File: src/rtl/epidemic_port_arbiter_if.sv
// Output-link bundle of one epidemic port: N requesters in, one ready/valid link out.
interface epidemic_port_arbiter_if #(
    parameter int N      = 4,
    parameter int DATA_W = 8
);
    logic [N-1:0]        i_valid;
    logic [N-1:0]        o_ready;
    logic [N*DATA_W-1:0] i_data;
    logic                o_valid;
    logic                i_ready;
    logic [DATA_W-1:0]   o_data;
    logic [N-1:0]        o_grant;

    modport slave  (input  i_valid, i_data, i_ready,
                    output o_ready, o_valid, o_data, o_grant);
    modport master (output i_valid, i_data, i_ready,
                    input  o_ready, o_valid, o_data, o_grant);
endinterface

File: src/rtl/epidemic_port_arbiter.sv
// Round-robin output-port scheduler with TTL decrement and expired-flit drop.
// One registered output stage; o_ready is the only combinational path (via i_ready).
module epidemic_port_lane #(
    parameter int DATA_W = 8,
    parameter int HOP_W  = 3
) (
    input  logic [DATA_W-1:0] flit,
    output logic              expired,
    output logic [DATA_W-1:0] next_flit
);
    logic [HOP_W-1:0] hop;

    assign hop       = flit[DATA_W-1 -: HOP_W];
    assign expired   = (hop == '0);
    // only used when !expired, so the decrement never wraps
    assign next_flit = {hop - HOP_W'(1), flit[DATA_W-HOP_W-1:0]};
endmodule

module epidemic_port_arbiter #(
    parameter int N      = 4,
    parameter int DATA_W = 8,
    parameter int HOP_W  = 3,
    parameter int CNT_W  = 16
) (
    input  logic                    clk,
    input  logic                    rst,
    epidemic_port_arbiter_if.slave  bus,
    output logic [CNT_W-1:0]        o_drop_cnt
);
    localparam int PW = (N > 1) ? $clog2(N) : 1;

    logic [PW-1:0]             ptr;
    logic                      valid_q;
    logic [DATA_W-1:0]         data_q;
    logic [N-1:0]              grant_q;

    logic [N-1:0]              expired;
    logic [N-1:0][DATA_W-1:0]  next_flit;
    logic                      can_load;
    logic                      any_req;
    logic [PW-1:0]             gnt_idx;
    logic [PW-1:0]             ptr_nxt;
    logic [PW:0]               sum;

    for (genvar k = 0; k < N; k++) begin : g_lane
        epidemic_port_lane #(.DATA_W(DATA_W), .HOP_W(HOP_W)) u_lane (
            .flit      (bus.i_data[k*DATA_W +: DATA_W]),
            .expired   (expired[k]),
            .next_flit (next_flit[k])
        );
    end

    assign can_load = !valid_q || bus.i_ready;

    // first valid requester scanning from ptr upward with wrap
    always_comb begin
        any_req = 1'b0;
        gnt_idx = '0;
        sum     = '0;
        for (int off = 0; off < N; off++) begin
            sum = {1'b0, ptr} + (PW+1)'(off);
            if (sum >= (PW+1)'(N)) sum = sum - (PW+1)'(N);
            if (!any_req && bus.i_valid[sum[PW-1:0]]) begin
                any_req = 1'b1;
                gnt_idx = sum[PW-1:0];
            end
        end
    end

    assign ptr_nxt = (gnt_idx == PW'(N-1)) ? '0 : gnt_idx + PW'(1);

    always_comb begin
        bus.o_ready = '0;
        if (can_load && any_req) bus.o_ready[gnt_idx] = 1'b1;
    end

    always_ff @(posedge clk) begin
        if (rst) begin
            ptr        <= '0;
            valid_q    <= 1'b0;
            data_q     <= '0;
            grant_q    <= '0;
            o_drop_cnt <= '0;
        end else if (can_load) begin
            if (any_req) begin
                ptr     <= ptr_nxt;
                grant_q <= N'(1) << gnt_idx;
                if (expired[gnt_idx]) begin
                    valid_q <= 1'b0;
                    if (o_drop_cnt != '1) o_drop_cnt <= o_drop_cnt + CNT_W'(1);
                end else begin
                    valid_q <= 1'b1;
                    data_q  <= next_flit[gnt_idx];
                end
            end else begin
                valid_q <= 1'b0;
            end
        end
    end

    assign bus.o_valid = valid_q;
    assign bus.o_data  = data_q;
    assign bus.o_grant = grant_q;
endmodule
File: src/flat_wrapper.sv
// flat-port wrapper written by rule: the top's interface ports become plain ports
module epidemic_port_arbiter_flat 
#(
    parameter int N      = 4,
    parameter int DATA_W = 8,
    parameter int HOP_W  = 3,
    parameter int CNT_W  = 16
)
  (clk, rst, o_drop_cnt, bus_i_valid, bus_i_data, bus_i_ready, bus_o_ready, bus_o_valid, bus_o_data, bus_o_grant);
  epidemic_port_arbiter_if #(.N(N), .DATA_W(DATA_W)) bus_i ();
  input  logic clk;
  input  logic rst;
  output logic [CNT_W-1:0] o_drop_cnt;
  input wire logic [$bits(bus_i.i_valid)-1:0] bus_i_valid;
  input wire logic [$bits(bus_i.i_data)-1:0] bus_i_data;
  input wire logic [$bits(bus_i.i_ready)-1:0] bus_i_ready;
  output wire logic [$bits(bus_i.o_ready)-1:0] bus_o_ready;
  output wire logic [$bits(bus_i.o_valid)-1:0] bus_o_valid;
  output wire logic [$bits(bus_i.o_data)-1:0] bus_o_data;
  output wire logic [$bits(bus_i.o_grant)-1:0] bus_o_grant;
  assign bus_i.i_valid = bus_i_valid;
  assign bus_i.i_data = bus_i_data;
  assign bus_i.i_ready = bus_i_ready;
  assign bus_o_ready = bus_i.o_ready;
  assign bus_o_valid = bus_i.o_valid;
  assign bus_o_data = bus_i.o_data;
  assign bus_o_grant = bus_i.o_grant;
  epidemic_port_arbiter #(.N(N), .DATA_W(DATA_W), .HOP_W(HOP_W), .CNT_W(CNT_W)) u_core (.clk(clk), .rst(rst), .bus(bus_i), .o_drop_cnt(o_drop_cnt));
endmodule
File: config.mk
export PLATFORM = ihp-sg13g2
export DESIGN_NAME = epidemic_port_arbiter_flat
export DESIGN_NICKNAME = d
export VERILOG_FILES = /design/src/rtl/epidemic_port_arbiter_if.sv /design/src/rtl/epidemic_port_arbiter.sv /design/src/flat_wrapper.sv
export SDC_FILE = /design/constraint.sdc
export NUM_CORES = 1
export LEC_CHECK = 0
export ABC_AREA = 0
export BUFFER_PORTS_ARGS = -buffer_cell sg13g2_buf_2
export CAP_MARGIN = 20
export CORE_UTILIZATION = 50
export DETAILED_ROUTE_END_ITERATION = 10
export GPL_ROUTABILITY_DRIVEN = 0
export HOLD_SLACK_MARGIN = 0.03
export PLACE_DENSITY = 0.84
export SETUP_SLACK_MARGIN = 0.3
export SYNTH_ARGS = -nofsm -noshare
export SYNTH_HDL_FRONTEND = slang
export SYNTH_SLANG_ARGS = --single-unit
File: constraint.sdc
create_clock -name clk -period 1.94 [get_ports clk]
set_input_delay 0.388 -clock clk [delete_from_list [all_inputs] [get_ports clk]]
set_output_delay 0.388 -clock clk [all_outputs]
set_load 0.03 [all_outputs]
---- Word level (Yosys, flattened, before mapping) ----
Cells that the tools add are included.
storage, ports and cells
  flip-flop bits (word level) ............. 31
  input bits .............................. 39
  output and inout port bits .............. 33
  logic and storage cells ................. 79
cells by class
  add/sub/neg operators ................... 13
  order comparisons ....................... 10
  equal/unequal tests ..................... 2
  shifts and indexed selects .............. 1
  muxes and demuxes ....................... 30
  bitwise logic cells ..................... 1
  reduce and logical (&&, ||, !) cells .... 17
operators with widths
  kind                                                                count
  2-to-1 mux 2 bit                                                    9
  adder 16 x 1 -> 16 bit (second input constant)                      1
  binary-select mux 8 bit (select 2 bit)                              1
  != test 16 bit (second input constant)                              1
  less-than comparator 2 x 3 -> 1 bit (second input constant)         5
  logical NOT 3 bit                                                   4
  2-to-1 mux 1 bit                                                    12
  subtractor 3 x 1 -> 3 bit (second input constant)                   4
  binary-select mux 1 bit (select 2 bit)                              5
  greater-or-equal comparator 3 bit (second input constant)           3
  2-to-1 mux 8 bit                                                    1
  subtractor 2 x 1 -> 2 bit (second input constant)                   4
  adder 2 x 2 -> 3 bit (second input constant)                        2
  logical AND 1 bit                                                   5
  logical NOT 1 bit                                                   4
  2-to-1 mux 4 bit                                                    1
  AND reduction 4 bit                                                 1
  << shifter 1 x 2 -> 4 bit (first input constant)                    1
  adder 2 x 1 -> 3 bit (second input constant)                        1
  greater-or-equal comparator 2 x 3 -> 1 bit (second input constant)  1
  AND reduction 3 bit                                                 1
  adder 2 x 1 -> 2 bit (second input constant)                        1
  demux 1 bit (select 2 bit)                                          1
  equality test 2 bit (second input constant)                         1
  4 further kinds                                                     4

---- Longest topological paths before layout ----
Gate-level depths: netlist of the first run.
  depth in word-level cells ............... 19
  depth in mapped cells ................... 8
  mapped depth without buffers ............ 6

---- Hierarchy ----
A second synthesis of the first run with hierarchy kept.
unflattened totals
  cells, all modules ...................... 245
  area, all modules ....................... 3764.8 µm²
modules (own cells, without submodules)
  module                 times used  cells an instance  area each (µm²)  sequential area each (µm²)
  epidemic_port_arbiter  1           205                3402.0           1518.7
  epidemic_port_lane     4           10                 90.7             0.0

---- Worst setup path before layout of the first run ----
Ideal clock, no wire load.
  path type ............................... input to output
  from .................................... input bus_i_valid[0]
  to ...................................... output bus_o_ready[1]
  arrival ................................. 1.372 ns
  required time ........................... 1.552 ns
  path slack .............................. 0.180 ns
  stages on the path ...................... 6
  buffers on the path ..................... 2
  path through ............................ nor2b_1 > nor4_2 > nor2_1 > buf_1 > buf_2 > nor3_1
between the ends
  cells in the longest elaborated chain, start to end .. 17
  elaborated cells on any way between the ends .. 29
  those cells by class .................... order compare (2); mux (19); reduce/logical (8)
RTL lines
  what                                                                                                                            line                         text
  start, declared                                                                                                                 flat_wrapper.sv:14           input wire logic [$bits(bus_i.i_valid)-1:0] bus_i_valid;
  binary-select mux 1 bit (select 2 bit)                                                                                          epidemic_port_arbiter.sv:63  if (!any_req && bus.i_valid[sum[PW-1:0]]) begin
  2-to-1 mux 1 bit (not written as such)                                                                                          epidemic_port_arbiter.sv:63
  2-to-1 mux 1 bit                                                                                                                epidemic_port_arbiter.sv:63
  logical NOT 1 bit                                                                                                               epidemic_port_arbiter.sv:63
  logical AND 1 bit                                                                                                               epidemic_port_arbiter.sv:63
  2-to-1 mux 1 bit                                                                                                                epidemic_port_arbiter.sv:63
  logical NOT 1 bit                                                                                                               epidemic_port_arbiter.sv:63
  logical AND 1 bit                                                                                                               epidemic_port_arbiter.sv:63
  2-to-1 mux 1 bit                                                                                                                epidemic_port_arbiter.sv:63
  logical NOT 1 bit                                                                                                               epidemic_port_arbiter.sv:63
  logical AND 1 bit                                                                                                               epidemic_port_arbiter.sv:63
  2-to-1 mux 2 bit                                                                                                                epidemic_port_arbiter.sv:63
  less-than comparator 2 x 3 -> 1 bit (not written as such) / greater-or-equal comparator 2 x 1 -> 1 bit (equally long branches)  epidemic_port_arbiter.sv:74  if (can_load && any_req) bus.o_ready[gnt_idx] = 1'b1;
  logical AND 1 bit (not written as such)                                                                                         epidemic_port_arbiter.sv:74
  2-to-1 mux 1 bit (not written as such)                                                                                          epidemic_port_arbiter.sv:74
  demux 1 bit (select 2 bit)                                                                                                      epidemic_port_arbiter.sv:74
  2-to-1 mux 4 bit (*)                                                                                                            epidemic_port_arbiter.sv:74
  end, declared                                                                                                                   flat_wrapper.sv:17           output wire logic [$bits(bus_i.o_ready)-1:0] bus_o_ready;
Mark *: on every way between the ends. The rest lies on a longest branch, timed or not. The select of a mux whose other input is x is not followed.

---- Final worst setup path of the first run ----
  from .................................... input bus_i_valid[2]
  to ...................................... output bus_o_ready[2]
The elaborated chain is that of the path after synthesis.

==> metrics.txt, run 1 <==
Mapped Cells 241; most frequent cell after synthesis dfrbpq_1; number of placement rows 23; Req. time, crit path 1.55 ns; vias in the first global route 2099; Nets between 400 and 500; tap cells 0; DP Wirelength 6.87 mm; IO Pins 72; GRT overflow 0; routed vias/inst 5.73; r2r startpoint u_core.ptr[1]; largest cells by area after synthesis dfrbpq_1 (39%), mux4_1 (9.7%), a21oi_1 (5.8%); Detail Route Antenna Nets 0; post-synth top area share 38.8%; share of cells above drive strength 1 26.9%; RSZ-0062 raised after global routing true; post-synthesis to final-layout area growth 30.2%; GRT Total Usage 7.85%; final hold slack around 0.30 ns; Synthesis Warnings 1; Hold Fails Final Rpt 0; Die Y 123 um; most area-hungry cell type in the Yosys netlist dfrbpq_1; clock-pin slew on the worst setup and hold paths 0.03 ns; Lkg Pwr roughly 0.19 uW; status completed; initial DRC count 141; Max VDD drop 2160 uV; setup TNS 0 ns; Die X-Extent 123 um; core area 7640 um2; type of origin of the critical path input port; reg2reg path depth 9; register area share after synthesis just under 40%; total number of vias 2107; Slew headroom 83.8%; clock sink total 31; Worst-Skew Late Latency 0.22 ns; Worst-Margin Slew 0.405 ns; Arr. time, crit path 1.19 ns; most frequent cells after synthesis dfrbpq_1 (31), a21oi_1 (25), nor2_1 (21), o21ai_1 (21); Post-Syn Area per Cell 16.2 um2; cts bufs inserted 9; post-route minimum period 1.58 ns; Reg2Reg Setup Slack a little over 0.4 ns; CP Class input port to output pin; Die Area 15200 um2; first-pass GRT wire length around 13 mm; reg-to-reg endpoint u_core.bus.o_data[5]; antenna violations before repair 0; max-slew violations 0; DRC viols 0; starting density of the core 51.2%; Clock Skews 0.00266 ns; Power Density 346 nW/um2; drt total wl between 8 and 9 mm; I/O Buffers between 70 and 80; Placed Instance Area 4750 um2; dpl cells 344; largest fanout on the critical path 4; post-layout util 66.7%; DRT Pass-1 Iters 4; final period utilization 81.5%; CTS root buffer buf_4; CTS tree built; max_cap viols 0; # diodes 0; Seq cells post-synth 31; fmax 633 MHz; Non-Filler Instances about 370; CP Capture Point bus_o_ready[2]; Post-synth top flop dfrbpq_1; Synth cell types 31; CTS H-Tree Depth 3; max-fanout violation count 0; largest net degree at the start of global routing 9; Hold Path Class flop to flop; Final Cell Area 5090 um2; clock buffer depth 2; routed len/inst 23.2 um; synthesized area 3910 um2; Crit. End Element output pin; setup violators final 0; worst setup path startpoint bus_i_valid[2]
-- worst max-delay path, stage by stage --
cell and delay (ns):
buf_8 0.05, nor2b_2 0.12, a221oi_1 0.10, buf_2 0.11, nor2_2 0.10, nand3_1 0.15, inv_1 0.08, buf_8 0.09
-- state kept, by name (all words and copies together) (netlist names) --
name,cells
u_core.bus.o_grant,4
u_core.ptr,2
u_core.bus.o_valid,1
u_core.o_drop_cnt,16
u_core.bus.o_data,8
-- routing by layer --
layer / global-route usage, % / vias to the layer above / wire length, um
Metal5: 0 / - / 14
Metal2: 22.4 / 931 / 5040
Metal1: - / 1136 / -
Metal3: 10.6 / 38 / 3280
Metal4: 0 / 2 / 208
-- cell usage in the layout, fill, tap and decap left out, drive strengths merged --
| cell type | Yosys | routed |
|---|---|---|
| dfrbpq | 31 | 31 |
| mux4 | 10 | 10 |
| or3 | 6 | 6 |
| o21ai | 21 | 21 |
| and2 | 5 | 5 |
| nor2 | 22 | 22 |
| nand4 | 3 | 3 |
| or4 | 2 | 2 |
| or2 | 2 | 2 |
| nor3 | 11 | 11 |
| xnor2 | 5 | 5 |
| a21o | 3 | 3 |
| nor4 | 1 | 1 |
| tiehi | 1 | 31 |
| and4 | 6 | 6 |
| nand3 | 14 | 14 |
| a221oi | 5 | 5 |
| nand2 | 13 | 13 |
| nand2b | 4 | 4 |
| and3 | 2 | 2 |
| buf | 14 | 110 |
| inv | 8 | 9 |
| mux2 | 12 | 12 |
| a21oi | 25 | 25 |
| nor2b | 15 | 15 |
-- cell families (layout without fill, tap and decap cells) --
group / after synthesis / after routing / synth area share, %
DFF: 31 / 31 / 38.8
muxes: 22 / 22 / 15.3
and+or+nand+nor: 106 / 106 / 25.7
AOI/OAI and AO/OA: 54 / 54 / 13.5
xor gates and xnor gates: 5 / 5 / 1.86
other: 1 / 31 / 0.186
buffers and inverters: 22 / 119 / 4.59
-- stage by stage --
stage	setup slack [ns]	power [uW]
after floorplan	0.229	1290
after global placement	0.158	1400
after detailed placement	0.100	1410
after CTS	0.301	1730
after global routing	0.279	1840
final	0.359	1760
-- layout make-up --
cell class | instances | area [um2]
inverters | 8 | 43.5
clock inverters | 1 | 5.44
multi-input cells | 187 | 2240
repair buffers | 101 | 927
clock buffers | 9 | 131
flip-flops and latches | 31 | 1520
fillers | 391 | 2540
tie cells | 31 | 225
-- where the power goes --
part,internal (uW),total (uW),switching (uW)
registers,936,961,25.1
logic,235,487,252
clock network,171,313,142
-- worst min path at each step --
stage	from	end	slack, ns	cells after the start
2_1_floorplan	u_core.ptr[0]	u_core.ptr[0]	0.31	2
3_3_place_gp	u_core.bus.o_data[7]	u_core.bus.o_data[7]	0.28	2
3_5_place_dp	u_core.bus.o_data[7]	u_core.bus.o_data[7]	0.29	2
4_1_cts	u_core.bus.o_data[7]	u_core.bus.o_data[7]	0.30	2
5_1_grt	u_core.bus.o_grant[2]	u_core.bus.o_grant[2]	0.31	2
6_report	u_core.bus.o_data[7]	u_core.bus.o_data[7]	0.30	2
-- repair_timing --
action	in CTS	in global routing
pin swaps	2	8
resized for setup	2	16
setup endpoints to repair	4	15
setup buffers	5	9
gates cloned	0	0
hold buffers	0	0
No activity file was read; power rests on OpenSTA's default activity.
==> run 2: changes to the inputs <==
--- a/config.mk
+++ b/config.mk
@@ -8,11 +8,11 @@
 export ABC_AREA = 0
 export BUFFER_PORTS_ARGS = -buffer_cell sg13g2_buf_2
 export CAP_MARGIN = 20
-export CORE_UTILIZATION = 50
+export CORE_UTILIZATION = 48
 export DETAILED_ROUTE_END_ITERATION = 10
 export GPL_ROUTABILITY_DRIVEN = 0
 export HOLD_SLACK_MARGIN = 0.03
-export PLACE_DENSITY = 0.84
+export PLACE_DENSITY = 0.85
 export SETUP_SLACK_MARGIN = 0.3
 export SYNTH_ARGS = -nofsm -noshare
 export SYNTH_HDL_FRONTEND = slang
==> constraint.sdc (replaced) <==
create_clock -name clk -period 1.3 [get_ports clk]
set_input_delay 0.26 -clock clk [delete_from_list [all_inputs] [get_ports clk]]
set_output_delay 0.26 -clock clk [all_outputs]
set_load 0.03 [all_outputs]
==> run 2 against run 1 <==
The run now ends with setup timing unresolved. Final cell count increased by 23%. Global-route usage increased by 2.2 points. Non-clock buffer count increased by 79. Worst setup slack got worse by 0.56 ns. Die area increased by 3.0%. Combinational power increased by 110%. Design area increased by 18%. Core utilization increased by 10 points.
==> metrics.txt, run 2 (same netlist as run 1, synthesis figures left out) <==
critical-path cell with the highest stage delay dfrbpq_2; commonest non-fill, non-tap cell in the layout buf_1; Worst-Margin Slew 0.237 ns (-0.168 ns); Detail Route Antenna Nets 0 (unchanged); dpl cells 408 (+19%); vias in the first global route 2579 (+23%); Nets 487 (+19%); Max VDD drop 4420 uV (+100%); drt total wl 12.3 mm (+44%); most frequent cells in the layout buf_1 (85), buf_2 (83), tiehi (31); # diodes 0 (unchanged); CP Class flop to output pin; IO Pins 72 (unchanged); fmax 666 MHz; routed len/inst 27.3 um (+17%); routed vias/inst 6.12 (+6.9%); wire length on Metal3 4.53 mm (+38%); I/O Buffers 71 (unchanged); DP Wirelength 8.33 mm (+21%); largest fanout on the critical path 5 (+1); Die X-Extent 125 um (+1.5%); Final Cell Area 6010 um2 (+18%); Hold Fails Final Rpt 0 (unchanged); Top reg by flops u_core.o_drop_cnt; Hold Path Class flop to flop; WL Metal2 6.52 mm (+29%); hold_buf cts 0 (unchanged); max_cap viols 0 (unchanged); max-fanout violation count 0 (unchanged); Power Density 500 nW/um2 (+45%); Lkg Pwr 0.164 uW (-12%); Place WS -0.198 ns (-0.299 ns); DRT Pass-1 Iters 5 (+1); CP Cell Sequence nand2b_1, and4_1, nor2_2, buf_8, buf_8, nand3_1, inv_2, buf_8; share of cells above drive strength 1 33.8% (+6.9 points); Clock Skews 0.0136 ns (+0.0109 ns); setup violators final 32 (+32); final period utilization 116%; initial DRC count 240 (+70%); first-pass GRT wire length 17.2 mm (+28%); post-synthesis to final-layout area growth 53.7%; Crit. End Element output pin; Die Y 125 um (+1.5%); type of origin of the critical path flop; Worst Slack Setup Final -0.202 ns (-0.562 ns); max-slew violations 0 (unchanged); GRT Total Usage 10.1% (+2.2 points); Req. time, crit path 1.04 ns (-0.51 ns); crit-path max cell delay 0.21 ns (+0.06 ns); antenna violations before repair 0 (unchanged); RSZ-0062 raised after global routing true; status complete, but fails checks; post-route minimum period roughly 1.5 ns; tap cells 0 (unchanged); GRT overflow 0 (unchanged); Slew headroom 90.6% (+6.7 points); largest net degree at the start of global routing 9 (unchanged); cts bufs inserted 9 (unchanged); Worst-Skew Late Latency 0.23 ns (about the same); violated checks setup timing; Largest register FFs 16 (unchanged); starting density of the core 50.1% (-1.1 points); CTS root buffer buf_4; number of placement rows 23 (unchanged); Die Area 15700 um2 (+3.0%); Arr. time, crit path 1.24 ns (+0.05 ns); Placed Instance Area 5400 um2 (+14%); total number of vias 2767 (+31%); core area 7800 um2 (+2.2%); clock sink total 31 (unchanged); CTS H-Tree Depth 3 (unchanged); wire length on Metal4 1.26 mm (+510%); CTS tree built; Non-Filler Instances 452 (+23%); clock-pin slew on the worst setup and hold paths 0.05 ns (+0.02 ns); clock buffer depth 2 (unchanged); most common cell type on the critical path buf_8; DRC viols 0 (unchanged)
[run 2: cell types whose count changed in the layout (fill, tap and decap cells not counted), sizes merged]
cell / previous run / this run
buf: 110 / 194
[run 2: critical path, delay by kind of cell (launching register included)]
kind                   cells  cell delay, ns
buffers and inverters      4            0.34
and+or+nand+nor            4            0.46
DFF                        1            0.21
[run 2: worst paths after layout]
check                           depth (start not counted)                 start  slack (ns)                   end
worst max-delay path                                    8         u_core.ptr[0]       -0.20        bus_o_ready[2]
worst min-delay path                                    2  u_core.bus.o_data[5]        0.30  u_core.bus.o_data[5]
worst max register to register                          9         u_core.ptr[1]       -0.17  u_core.o_drop_cnt[4]
worst min register to register                          2  u_core.bus.o_data[5]        0.30  u_core.bus.o_data[5]
[run 2: cell type report]
type,count,area (um2)
Multi-Input combinational cell,187,2330
Fill cell,310,1790
Timing Repair Buffer,180,1700
Sequential cell,31,1540
Tie cell,31,225
Clock buffer,14,167
Inverter,8,47.2
Clock inverter,1,5.44
[run 2: where the power goes]
| part | switching (uW) | total (uW) | internal [uW] |
|---|---|---|---|
| Clock | 258 | 556 | 299 |
| Combinational | 493 | 1020 | 522 |
| Sequential | 37.1 | 1430 | 1400 |
[run 2: routing by layer]
metal	global-route usage, %	share of wire (%)	vias up
Metal2	28.9	53	1279
Metal3	12.7	37	185
Metal4	0.974	10	0
Metal5	0	0	-
Metal1	-	-	1303
[run 2: stage by stage]
| stage | TNS, ns | total power, uW | util [%] | hold slack (ns) |
|---|---|---|---|---|
| after CTS | -2.15 | 2890 | 75.1 | 0.304 |
| after global routing | -6.34 | 3120 | 77.0 | 0.322 |
| after detailed placement | -4.92 | 2220 | 69.1 | 0.292 |
| after global placement | -3.36 | 2200 | 69.1 | 0.282 |
| after floorplan | -0.806 | 1970 | - | 0.319 |
| final | -4.45 | 3000 | 77.0 | 0.305 |
[run 2: repair_timing]
| item | CTS | global route |
|---|---|---|
| endpoints found under the setup margin | 34 | 36 |
| gates cloned | 0 | 0 |
| pin swaps | 17 | 20 |
| setup buffers | 20 | 9 |
| hold endpoints to repair | 0 | 0 |
| gates resized for setup | 27 | 15 |
==> run 3: changes to the inputs <==
--- a/config.mk
+++ b/config.mk
@@ -8,11 +8,11 @@
 export ABC_AREA = 0
 export BUFFER_PORTS_ARGS = -buffer_cell sg13g2_buf_2
 export CAP_MARGIN = 20
-export CORE_UTILIZATION = 48
+export CORE_UTILIZATION = 50
 export DETAILED_ROUTE_END_ITERATION = 10
 export GPL_ROUTABILITY_DRIVEN = 0
 export HOLD_SLACK_MARGIN = 0.03
-export PLACE_DENSITY = 0.85
+export PLACE_DENSITY = 0.84
 export SETUP_SLACK_MARGIN = 0.3
 export SYNTH_ARGS = -nofsm -noshare
 export SYNTH_HDL_FRONTEND = slang
==> constraint.sdc (replaced) <==
create_clock -name clk -period 1.55 [get_ports clk]
set_input_delay 0.31 -clock clk [delete_from_list [all_inputs] [get_ports clk]]
set_output_delay 0.31 -clock clk [all_outputs]
set_load 0.03 [all_outputs]
==> run 3 against run 2 <==
The flow still finishes with violations (setup timing). Combinational power is 12% lower. Count of clock-buffer cells in the layout unchanged. Clock power decreased by 17%. Sequential share of layout area up 0.46 points. Worst setup slack better by 0.19 ns. Largest cell class unchanged.
==> metrics.txt, run 3 (same netlist as run 1, synthesis figures left out) <==
clock-pin slew on the worst setup and hold paths 0.05 ns (about the same); clock buffer depth 2 (unchanged); Lkg Pwr 0.158 uW (-3.8%); most frequent cells in the layout buf_2 (83), buf_1 (53), tiehi (31); cell family with most CP delay compound AO/OA/AOI/OAI gates; DRC viols 0 (unchanged); Power Density 436 nW/um2 (-13%); # diodes 0 (unchanged); Worst-Skew Late Latency 0.22 ns (about the same); clock share of power 18.0% (-0.5 points); Nets 457 (-6.2%); post-synthesis to final-layout area growth 50.7%; CTS tree built; type of origin of the critical path flop; Detail Route Antenna Nets 0 (unchanged); Clock Skews 0.0116 ns (-0.00192 ns); Final Cell Area 5900 um2 (-1.9%); status complete, but fails checks; Hold Fails Final Rpt 0 (unchanged); starting density of the core 51.2% (+1.1 points); routed len/inst 28.8 um (+5.5%); Comb power frac 35.1% (+1.3 points); Reg2Reg Setup Slack -0.02 ns (+0.15 ns); largest net degree at the start of global routing 9 (unchanged); routed vias/inst 6.29 (+2.7%); Die Area 15200 um2 (-2.9%); wire length on Metal4 1.49 mm (+18%); IO Pins 72 (unchanged); final period utilization 101%; Top reg by flops u_core.o_drop_cnt; Placed Instance Area 4990 um2 (-7.6%); share of cells above drive strength 1 37.0% (+3.1 points); Req. time, crit path 1.64 ns (+0.60 ns); largest fanout on the critical path 6 (+1); Net Switching 669 uW (-15%); GRT overflow 0 (unchanged); Worst-Margin Slew 0.234 ns (-0.00251 ns); violated checks setup timing; Worst Slack Setup Final -0.0153 ns (+0.187 ns); CP Cell Sequence nand2_2, a221oi_1, buf_1, buf_2, buf_2, o21ai_1, a221oi_1, buf_2, o21ai_1, mux2_1; GRT Total Usage 8.81% (-1.2 points); setup violators final 1 (-97%); uppermost layer routed Metal4; core area 7640 um2 (-2.1%); cts bufs inserted 9 (unchanged); Die Y 123 um (-1.5%); wire length on Metal3 4.19 mm (-7.6%); I/O Buffers 71 (unchanged); fmax ~640 MHz; first-pass GRT wire length 15.0 mm (-12%); max-slew violations 0 (unchanged); hold_buf cts 0 (unchanged); DP Wirelength 6.90 mm (-17%); Crit. End Element flop; number of placement rows 23 (unchanged); CP Class flop to flop; max_cap viols 0 (unchanged); tap cells 0 (unchanged); switching portion of total power 26.0% (-0.19 points); commonest non-fill, non-tap cell in the layout buf_2; WL Metal2 6.45 mm (-1.0%); Largest register FFs 16 (unchanged); Die X-Extent 123 um (-1.5%); Slew headroom 90.7% (+0.10 points); Place WS -0.00992 ns (+0.188 ns); antenna violations before repair 0 (unchanged); most common cell type on the critical path buf_2; WP buf/inv 4 (unchanged); total number of vias 2654 (-4.1%); max-fanout violation count 0 (unchanged); initial DRC count 264 (+10%); CTS H-Tree Depth 3 (unchanged); Int Power 1900 uW (-14%); CTS root buffer buf_4; Hold Path Class input port to flop; vias in the first global route 2308 (-11%); crit-path max cell delay 0.23 ns (+0.02 ns); Max VDD drop 3660 uV (-17%); DRT Pass-1 Iters 4 (-1); clock sink total 31 (unchanged); post-route minimum period roughly 1.6 ns; RSZ-0062 raised after global routing true; Seq pwr share 46.9% (-0.8 points); Arr. time, crit path 1.66 ns (+0.42 ns); drt total wl 12.1 mm (-1.5%); critical-path cell with the highest stage delay dfrbpq_2
## run 3: area by class of cell
type	instances	area (um2)
multi-input combinational	187	2340
inverter	8	49.0
tie	31	225
sequential	31	1530
clock buffer	14	167
timing repair buffer	150	1570
fill	314	1740
clock inverter	1	5.44
## run 3: stage by stage
stage / hold WS [ns] / total power [uW] / instances / setup TNS, ns / util (%)
after global routing: 0.275 / 2670 / 422 / -0.549 / 77.2
final: 0.282 / 2570 / 422 / -0.0153 / 77.2
after floorplan: 0.319 / 1650 / 271 / 0 / -
after CTS: 0.278 / 2380 / 405 / 0 / 72.8
after global placement: 0.282 / 1800 / 354 / 0 / 65.3
after detailed placement: 0.289 / 1810 / 354 / -0.00992 / 65.3
## run 3: worst register-to-register path, stage by stage, from the launching register on
cell and delay (ns):
dfrbpq_2 0.23, nand2_2 0.06, a221oi_1 0.18, buf_1 0.11, buf_2 0.09, buf_2 0.08
o21ai_1 0.10, a221oi_1 0.14, buf_2 0.17, o21ai_1 0.12, mux2_1 0.16
## run 3: path summary, 6_finish.rpt
path                        startpoint                   end  cells after the start
setup / recovery         u_core.ptr[1]  u_core.o_drop_cnt[8]                     10
setup reg to reg         u_core.ptr[1]  u_core.o_drop_cnt[8]                     10
hold / removal                     rst  u_core.bus.o_data[1]                      2
hold reg to reg   u_core.bus.o_data[2]  u_core.bus.o_data[2]                      2
## run 3: power groups by stage
stage,clock (uW),combinational [uW],sequential (uW)
3_3_place_gp,0,584,1210
4_1_cts,465,715,1200
5_1_grt,505,950,1210
3_5_place_dp,0,599,1210
6_report,462,902,1210
2_1_floorplan,0,390,1260
## run 3: what timing repair did
| action | CTS | global route |
|---|---|---|
| setup endpoints to repair | 29 | 31 |
| resized for setup | 19 | 34 |
| pin swaps | 14 | 18 |
| setup buffers | 36 | 17 |
## run 3: metal layers
layer	vias up	GRT usage, %
Metal5	-	0
Metal4	0	0.708
Metal3	173	11.6
Metal2	1242	24.8
Metal1	1239	-
